`src/rtl/dmem_arbiter.sv`:
```
// Round-robin arbiter and access sequencer for two requesters sharing a single-port data memory.
// DONE follows the grant by 2 cycles (read, full or empty write) or 3 (partial write); GNT only in IDLE.
module dmem_arbiter #(
   parameter int ADDRESS_WIDTH = 32,
   parameter int DATA_WIDTH    = 32
) (
   input  logic                       CLK,
   input  logic                       RST_N,
   input  logic                       REQ0,
   input  logic                       REQ1,
   input  logic                       WE0,
   input  logic                       WE1,
   input  logic [ADDRESS_WIDTH-1:0]   A0,
   input  logic [ADDRESS_WIDTH-1:0]   A1,
   input  logic [DATA_WIDTH-1:0]      WD0,
   input  logic [DATA_WIDTH-1:0]      WD1,
   input  logic [DATA_WIDTH/8-1:0]    BE0,
   input  logic [DATA_WIDTH/8-1:0]    BE1,
   output logic                       GNT0,
   output logic                       GNT1,
   output logic                       DONE0,
   output logic                       DONE1,
   output logic [DATA_WIDTH-1:0]      RDATA0,
   output logic [DATA_WIDTH-1:0]      RDATA1,
   output logic [ADDRESS_WIDTH-1:0]   MEM_A,
   output logic [DATA_WIDTH-1:0]      MEM_WD,
   output logic                       MEM_WE,
   input  logic [DATA_WIDTH-1:0]      MEM_RD
);

   localparam int BW = DATA_WIDTH / 8;

   typedef enum logic [1:0] {
      IDLE   = 2'd0,
      ACCESS = 2'd1,
      MERGE  = 2'd2
   } state_t;

   state_t                     state_q, state_d;
   logic                       owner_q, owner_d;
   logic                       we_q, we_d;
   logic [ADDRESS_WIDTH-1:0]   addr_q, addr_d;
   logic [DATA_WIDTH-1:0]      wd_q, wd_d;
   logic [BW-1:0]              be_q, be_d;
   logic [DATA_WIDTH-1:0]      old_q, old_d;
   logic                       last_q, last_d;
   logic [1:0]                 done_q, done_d;
   logic [DATA_WIDTH-1:0]      rdata0_q, rdata0_d;
   logic [DATA_WIDTH-1:0]      rdata1_q, rdata1_d;

   logic                       grant_vld;
   logic                       win;
   logic                       be_full;
   logic                       be_none;
   logic                       partial;
   logic                       unused_addr_lsbs;

   // Low address bits select a byte within the word and play no part in word access.
   assign unused_addr_lsbs = ^{A0[1:0], A1[1:0]};

   // Tie goes to the port that did not win last; a lone requester always wins.
   always_comb begin
      win = 1'b0;
      if (REQ0 && REQ1) begin
         win = ~last_q;
      end else if (REQ1) begin
         win = 1'b1;
      end
   end

   assign grant_vld = (state_q == IDLE) && (REQ0 || REQ1) && RST_N;
   assign be_full   = &be_q;
   assign be_none   = ~|be_q;
   assign partial   = we_q && !be_full && !be_none;

   always_ff @(posedge CLK or negedge RST_N) begin
      if (!RST_N) begin
         state_q <= IDLE;
      end else begin
         state_q <= state_d;
      end
   end

   always_comb begin
      state_d = state_q;
      case (state_q)
         IDLE: begin
            if (grant_vld) begin
               state_d = ACCESS;
            end
         end
         ACCESS: begin
            state_d = partial ? MERGE : IDLE;
         end
         MERGE: begin
            state_d = IDLE;
         end
         default: begin
            state_d = IDLE;
         end
      endcase
   end

   always_comb begin
      GNT0   = grant_vld && !win;
      GNT1   = grant_vld && win;
      MEM_A  = addr_q;
      MEM_WE = 1'b0;
      MEM_WD = wd_q;
      case (state_q)
         ACCESS: begin
            MEM_WE = we_q && be_full;
         end
         MERGE: begin
            MEM_WE = 1'b1;
            for (int i = 0; i < BW; i++) begin
               MEM_WD[i*8 +: 8] = be_q[i] ? wd_q[i*8 +: 8] : old_q[i*8 +: 8];
            end
         end
         default: begin
            MEM_WE = 1'b0;
         end
      endcase
   end

   always_comb begin
      owner_d  = owner_q;
      we_d     = we_q;
      addr_d   = addr_q;
      wd_d     = wd_q;
      be_d     = be_q;
      old_d    = old_q;
      last_d   = last_q;
      done_d   = 2'b00;
      rdata0_d = rdata0_q;
      rdata1_d = rdata1_q;

      if (grant_vld) begin
         owner_d = win;
         last_d  = win;
         if (win) begin
            we_d   = WE1;
            addr_d = {2'b00, A1[ADDRESS_WIDTH-1:2]};
            wd_d   = WD1;
            be_d   = BE1;
         end else begin
            we_d   = WE0;
            addr_d = {2'b00, A0[ADDRESS_WIDTH-1:2]};
            wd_d   = WD0;
            be_d   = BE0;
         end
      end

      if (state_q == ACCESS) begin
         if (!we_q) begin
            if (owner_q) begin
               rdata1_d = MEM_RD;
            end else begin
               rdata0_d = MEM_RD;
            end
         end
         if (partial) begin
            old_d = MEM_RD;
         end
      end

      // DONE lands in the IDLE cycle after the final memory cycle of the access.
      if ((state_q == ACCESS && !partial) || state_q == MERGE) begin
         done_d[owner_q] = 1'b1;
      end
   end

   always_ff @(posedge CLK or negedge RST_N) begin
      if (!RST_N) begin
         owner_q  <= 1'b0;
         we_q     <= 1'b0;
         addr_q   <= '0;
         wd_q     <= '0;
         be_q     <= '0;
         old_q    <= '0;
         last_q   <= 1'b1;
         done_q   <= 2'b00;
         rdata0_q <= '0;
         rdata1_q <= '0;
      end else begin
         owner_q  <= owner_d;
         we_q     <= we_d;
         addr_q   <= addr_d;
         wd_q     <= wd_d;
         be_q     <= be_d;
         old_q    <= old_d;
         last_q   <= last_d;
         done_q   <= done_d;
         rdata0_q <= rdata0_d;
         rdata1_q <= rdata1_d;
      end
   end

   assign DONE0  = done_q[0];
   assign DONE1  = done_q[1];
   assign RDATA0 = rdata0_q;
   assign RDATA1 = rdata1_q;

endmodule

```
`config.mk`:
```
export PLATFORM = ihp-sg13g2
export DESIGN_NAME = dmem_arbiter
export DESIGN_NICKNAME = d
export VERILOG_FILES = /design/src/rtl/dmem_arbiter.sv
export SDC_FILE = /design/constraint.sdc
export NUM_CORES = 1
export LEC_CHECK = 0
export BUFFER_PORTS_ARGS = -buffer_cell sg13g2_buf_2
export CAP_MARGIN = 20
export CORE_UTILIZATION = 45
export DETAILED_ROUTE_END_ITERATION = 10
export GPL_TIMING_DRIVEN = 1
export PLACE_DENSITY = 0.76
export SYNTH_ARGS = -nofsm -noshare
export SYNTH_HDL_FRONTEND = slang
export SYNTH_SLANG_ARGS = --single-unit
```
`constraint.sdc`:
```
create_clock -name CLK -period 1.15 [get_ports CLK]
set_clock_uncertainty 0.2 [all_clocks]
set_input_delay 0 -clock CLK [delete_from_list [all_inputs] [get_ports CLK]]
set_output_delay 0 -clock CLK [all_outputs]
set_load 0.01 [all_outputs]
```
==> flow_summary.json, run 1 <==
{
  "htreeDepth": 5,
  "clk_latency_ns": 0.37,
  "utilization_pct": 84.23,
  "reg2reg_to": "MEM_A[1]",
  "synth_seq_cells": 169,
  "grt-ovfl-total": 0,
  "cp.arrival_ns": 1.39,
  "grt_antenna_before_repair": 0,
  "path_clk_slew_ns": 0.03,
  "cts_tree": "built",
  "slew_violations": 0,
  "root_buffer": "buf_8",
  "syn_inst": 604,
  "grt_pass1_wl_um": 65220,
  "die_x_um": 206.5,
  "tightest_slew_ns": 0.2416,
  "min_to": "wd_q[26]",
  "layout_common_cells": "326 x buf_2, 266 x dlygate4sd3_1, 165 x dfrbpq_1",
  "worst_slack_ns": -0.4415,
  "ys_warn_count": 1,
  "layout_commonest_cell": "buf_2",
  "status": "finished, violations left",
  "vias": 8499,
  "max_freq_mhz": 628.3,
  "cp_max_fo": 8,
  "rows": 45,
  "place_area_um2": 16770,
  "worst-r2r-cell-count": 10,
  "criticalPathCategory": "reg2out",
  "cts_buffer_depth": 3,
  "port_buffers": 300,
  "cp_data_required_time_ns": 0.95,
  "ys_top_cells_by_area": "dfrbpq_1 63%, mux2_1 13%, o21ai_1 6.9%",
  "cts_sinks": 169,
  "min_period_ns": 1.592,
  "maxSlewHeadroom_pct": 90.36,
  "routed_wl_um": 49770,
  "holdCritStartpoint": "WD0[26]",
  "grt_usage_pct": 13.92,
  "drv_cap": 0,
  "r2r_start": "state_q[1]",
  "synth_top_cell_area_share_pct": 62.56,
  "cts_buffers": 49,
  "nets": 1525,
  "hold_violations": 0,
  "coreArea_um2": 29070,
  "end_kind": "output pin",
  "violations": "fanout limit, setup timing",
  "ir_drop_v": 0.01259,
  "fin_setup_tns_ns": -44.80,
  "grt_pass1_vias": 7915,
  "vias_per_cell": 6.258,
  "die_h_um": 206.5,
  "syn_avg_cell_area_um2": 21.91,
  "wl_per_cell_um": 36.65,
  "drc": 0,
  "final_antenna_net_count": 0,
  "rsz0062_at_grt": "yes",
  "holdCritPathClass": "in2reg",
  "yosysUniqueCellTypes": 26,
  "die_area_um2": 42640,
  "gp_congestion": 0.5926,
  "final_cell_area_um2": 24480,
  "fanout_violations": 1,
  "drt-pass1-iter-count": 5,
  "synth_area_um2": 13240,
  "yosys.area.top_type": "dfrbpq_1",
  "whs_path_depth": 4,
  "powerDensity_nw_per_um2": 1018,
  "tap_cells": 0,
  "setup_viol": 204,
  "p_leak_nw": 640.9,
  "fin_crit_sh_pct": 138.4,
  "grt_max_degree": 17,
  "start_util_pct": 45.54,
  "yosysSeqAreaShare_pct": 62.56,
  "power_w": 0.02492,
  "drive_above_1_share_pct": 37.11,
  "reg2reg_setup_slack_ns": -0.34,
  "n_antenna_cell": 0,
  "io_pins": 307,
  "hpwl_um": 25720,
  "synthToLayoutAreaGrowth_pct": 84.98,
  "drt_iter0_markers": 839,
  "start_kind": "flop"
}
## cell usage after synthesis, drive strengths merged
cell and n:
o21ai 100, a21oi 3, nand2b 3, nor3 1, nor2 7, and4 2
or4 1, tielo 1, or2 2, nand3 3, nand4 1, dfrbpq 169
nand2 34, mux2 96, inv 72, a22oi 67, buf 41, nor2b 1
## power by group
| part | switching [W] | internal [W] | total (W) |
|---|---|---|---|
| Sequential | 0.000955 | 0.0113 | 0.0122 |
| Clock | 0.00203 | 0.00415 | 0.00618 |
| Combinational | 0.00283 | 0.00370 | 0.00653 |
## timing repair
item,CTS,global route
setup endpoints to repair,192,220
gates resized for setup,121,47
hold buffers,218,48
hold endpoints to repair,202,47
pin swaps,42,52
setup buffers,43,13
## per-stage QoR
step	instances	setup slack, ns	hold WS [ns]
floorplan	605	-0.01602	-0.1030
global placement	986	-0.09757	-0.003642
detailed placement	986	-0.1169	-0.005599
CTS	1303	-0.4034	-0.3642
global route	1358	-0.5209	0.00007078
finish	1358	-0.4415	0.01811
## layout make-up
class                      count  area, µm²
clock buffer                  49       1504
clock inverter                 9      48.99
fill                         781       4583
inverter                      72      395.5
multi-input combinational    321       4001
sequential                   169       8286
tie                            2      14.52
timing repair buffer         736      10230
## cell families after synthesis
kind of cell	count (synthesis)	share of synthesized area (%)
simple gates	55	3.606
buf+inv	113	8.034
mux	96	13.19
flops	169	62.56
compound gates	170	12.55
other cells	1	0.05484
## worst max-delay path: stages (launching register included)
cell	delay (ns)
dfrbpq_2	0.18
buf_1	0.06
nand2b_2	0.11
buf_8	0.09
nor2_2	0.14
buf_8	0.14
nand2_2	0.05
o21ai_1	0.09
buf_2	0.15
## flip-flops by register name, summed over array words and instances (netlist names)
| name | flops |
|---|---|
| MEM_A | 30 |
| done_q | 2 |
| last_q | 1 |
| RDATA0 | 32 |
| wd_q | 32 |
| old_q | 32 |
| owner_q | 1 |
| state_q | 2 |
| RDATA1 | 32 |
| we_q | 1 |
| be_q | 4 |
## per-layer routing
layer,share of wire [%],routed length (µm),GRT usage (%)
Metal4,12,5751,2.295
Metal5,0.018,9,0
Metal3,36,18080,18.02
Metal2,52,25940,37.79
## how the worst max path moves through the flow
stage          depth (start not counted)  slack, ns  startpoint         end
5_1_grt                                8      -0.52  state_q[0]  MEM_WD[17]
3_5_place_dp                           6      -0.12  state_q[0]    wd_q[11]
2_1_floorplan                          6      -0.02     be_q[2]    old_q[0]
6_report                               8      -0.44  state_q[0]  MEM_WD[17]
4_1_cts                                8      -0.40  state_q[0]   MEM_WD[8]
3_3_place_gp                           6       -0.1     be_q[2]   old_q[28]
No activity file was read; power rests on OpenSTA's default activity.
==> inputs of run 2 (changes only) <==
--- a/config.mk
+++ b/config.mk
@@ -10,7 +10,7 @@
 export CORE_UTILIZATION = 45
 export DETAILED_ROUTE_END_ITERATION = 10
 export GPL_TIMING_DRIVEN = 1
-export PLACE_DENSITY = 0.76
+export PLACE_DENSITY_LB_ADDON = 0.3
 export SYNTH_ARGS = -nofsm -noshare
 export SYNTH_HDL_FRONTEND = slang
 export SYNTH_SLANG_ARGS = --single-unit
==> run 2 against run 1 <==
Compared with the run above: the flow still finishes with violations (fanout limit, setup timing); final cell count fell by 1.0%; total power fell by 0.70%; utilization fell by 1.7 points; combinational power fell by 3.1%; maximum frequency rose by 3.2%; global-route usage fell by 0.55 points; sequential power barely moved; worst hold slack got worse by 0.0050 ns; count of clock-buffer cells in the layout did not move; die area did not move; critical path type unchanged; largest power group unchanged; highest routed layer unchanged.
==> flow_summary.json, run 2 (synthesis gave the netlist of run 1 again) <==
{
  "setup_viol": 202,
  "n_antenna_cell": 0,
  "min_to": "RDATA1[13]",
  "min_period_ns": 1.542,
  "grt-ovfl-total": 0,
  "grt_usage_pct": 13.37,
  "final_antenna_net_count": 0,
  "fin_crit_sh_pct": 134.1,
  "wl_per_cell_um": 37.19,
  "gp_congestion": 0.5642,
  "path_cells": "buf_8 -> nand2b_2 -> buf_2 -> nor2_2 -> buf_8 -> buf_16 -> nand2_1 -> o21ai_1 -> buf_2",
  "final_cell_area_um2": 23990,
  "rows": 45,
  "crit_buf_inv": 5,
  "whs_ns": 0.01316,
  "drt_iter0_markers": 662,
  "max_freq_mhz": 648.4,
  "power_frac_seq_pct": 49.4,
  "drt-pass1-iter-count": 5,
  "cpPeakStageDelay_ns": 0.20,
  "cpMaxStageDelayCell": "dfrbpq_2",
  "die_h_um": 206.5,
  "dp_worst_setup_slack_ns": -0.09720,
  "critPathLaunch": "state_q[1]",
  "die_area_um2": 42640,
  "synthToLayoutAreaGrowth_pct": 81.22,
  "dp_cells": 980,
  "drive_above_1_share_pct": 35.42,
  "worst_slack_ns": -0.3923,
  "p_int_w": 0.01898,
  "vias": 8436,
  "coreArea_um2": 29070,
  "holdCritStartpoint": "MEM_RD[13]",
  "layout_commonest_cell": "buf_2",
  "ir_drop_v": 0.02004,
  "status": "finished, violations left",
  "slew_violations": 0,
  "cts_buffers": 49,
  "cp_data_required_time_ns": 0.95,
  "tightest_slew_ns": 0.2631,
  "r2r_start": "state_q[1]",
  "fin_cells": 1344,
  "reg2reg_to": "wd_q[7]",
  "worst-r2r-cell-count": 12,
  "clockPowerShare_pct": 25.1,
  "hold_violations": 0,
  "hpwl_um": 25430,
  "fillerInstances": 838,
  "cts_tree": "built",
  "rsz0062_at_grt": "yes",
  "htreeDepth": 5,
  "tap_cells": 0,
  "nets": 1511,
  "place_area_um2": 16750,
  "grt_pass1_vias": 7832,
  "fanout_violations": 1,
  "p_leak_nw": 655.3,
  "cts_sinks": 169,
  "power_w": 0.02474,
  "grt_pass1_wl_um": 62640,
  "grt_antenna_before_repair": 0,
  "reg2reg_setup_slack_ns": -0.35,
  "port_buffers": 300,
  "die_x_um": 206.5,
  "maxSlewHeadroom_pct": 89.51,
  "drc": 0,
  "root_buffer": "buf_8",
  "start_kind": "flop",
  "layout_common_cells": "322 x buf_2, 264 x dlygate4sd3_1, 165 x dfrbpq_1",
  "cp_top_family": "buffers and inverters",
  "grt_max_degree": 17,
  "drv_cap": 0,
  "end_kind": "output pin",
  "comb_power_share_pct": 25.6,
  "cts_buffer_depth": 3,
  "routed_wl_um": 49980,
  "vias_per_cell": 6.277,
  "clk_latency_ns": 0.38,
  "p_sw_share_pct": 23.31,
  "start_util_pct": 45.54,
  "cp.arrival_ns": 1.34,
  "violations": "fanout limit, setup timing",
  "path_clk_slew_ns": 0.03,
  "io_pins": 307,
  "crit_cells": 9,
  "criticalPathCategory": "reg2out",
  "holdCritPathClass": "in2reg",
  "powerDensity_nw_per_um2": 1032,
  "cp_max_fo": 8,
  "whs_path_depth": 3,
  "p_sw_w": 0.005769
}
run 2: worst register-to-register path, stage delays in order, from the launching register on:
cell and delay, ns:
dfrbpq_2 0.19, buf_1 0.09, buf_8 0.08, nor2_2 0.07
buf_1 0.08, buf_1 0.06, buf_1 0.06, nand3_1 0.11
inv_2 0.09, buf_2 0.10, buf_8 0.09, buf_8 0.08
o21ai_1 0.07
run 2: what timing repair did:
action,4_1_cts,5_1_grt
endpoints found under the setup margin,180,211
pin swaps,19,16
hold buffers,213,51
setup buffers,21,25
gates resized for setup,77,33
hold endpoints to repair,206,50
run 2: power groups by stage:
stage	clock (W)	combinational (W)	sequential (W)
CTS	0.00611	0.00568	0.0121
detailed placement	0	0.00490	0.0121
global placement	0	0.00484	0.0120
floorplan	0	0.00217	0.0122
finish	0.00621	0.00633	0.0122
global route	0.00648	0.00667	0.0124
run 2: stage by stage:
step	TNS [ns]	utilization (%)
floorplan	-0.4587	-
global placement	-5.860	57.62
detailed placement	-7.674	57.62
CTS	-31.71	77.89
global route	-65.28	82.52
finish	-50.78	82.52
run 2: layout make-up:
| class | count | area (µm²) | share of cell area (%) |
|---|---|---|---|
| timing repair buffer | 722 | 9800 | 40.85 |
| sequential | 169 | 8286 | 34.55 |
| multi-input combinational | 321 | 3939 | 16.42 |
| clock buffer | 49 | 1504 | 6.271 |
| inverter | 72 | 393.7 | 1.641 |
| clock inverter | 9 | 48.99 | 0.2042 |
| tie | 2 | 14.52 | 0.06051 |
run 2: routing by layer:
| layer | track usage [%] | vias up | wire (µm) |
|---|---|---|---|
| Metal5 | 0 | - | 68 |
| Metal4 | 2.420 | 8 | 5899 |
| Metal3 | 17.76 | 652 | 18100 |
| Metal2 | 35.50 | 4065 | 25910 |
| Metal1 | - | 3711 | - |
run 2: how the worst max path moves through the flow:
stage	end	slack, ns
after floorplan	old_q[0]	-0.02
after global placement	RDATA1[22]	-0.09
after detailed placement	old_q[12]	-0.1
after CTS	MEM_WD[19]	-0.35
after global routing	MEM_WD[16]	-0.49
final	MEM_WD[16]	-0.39
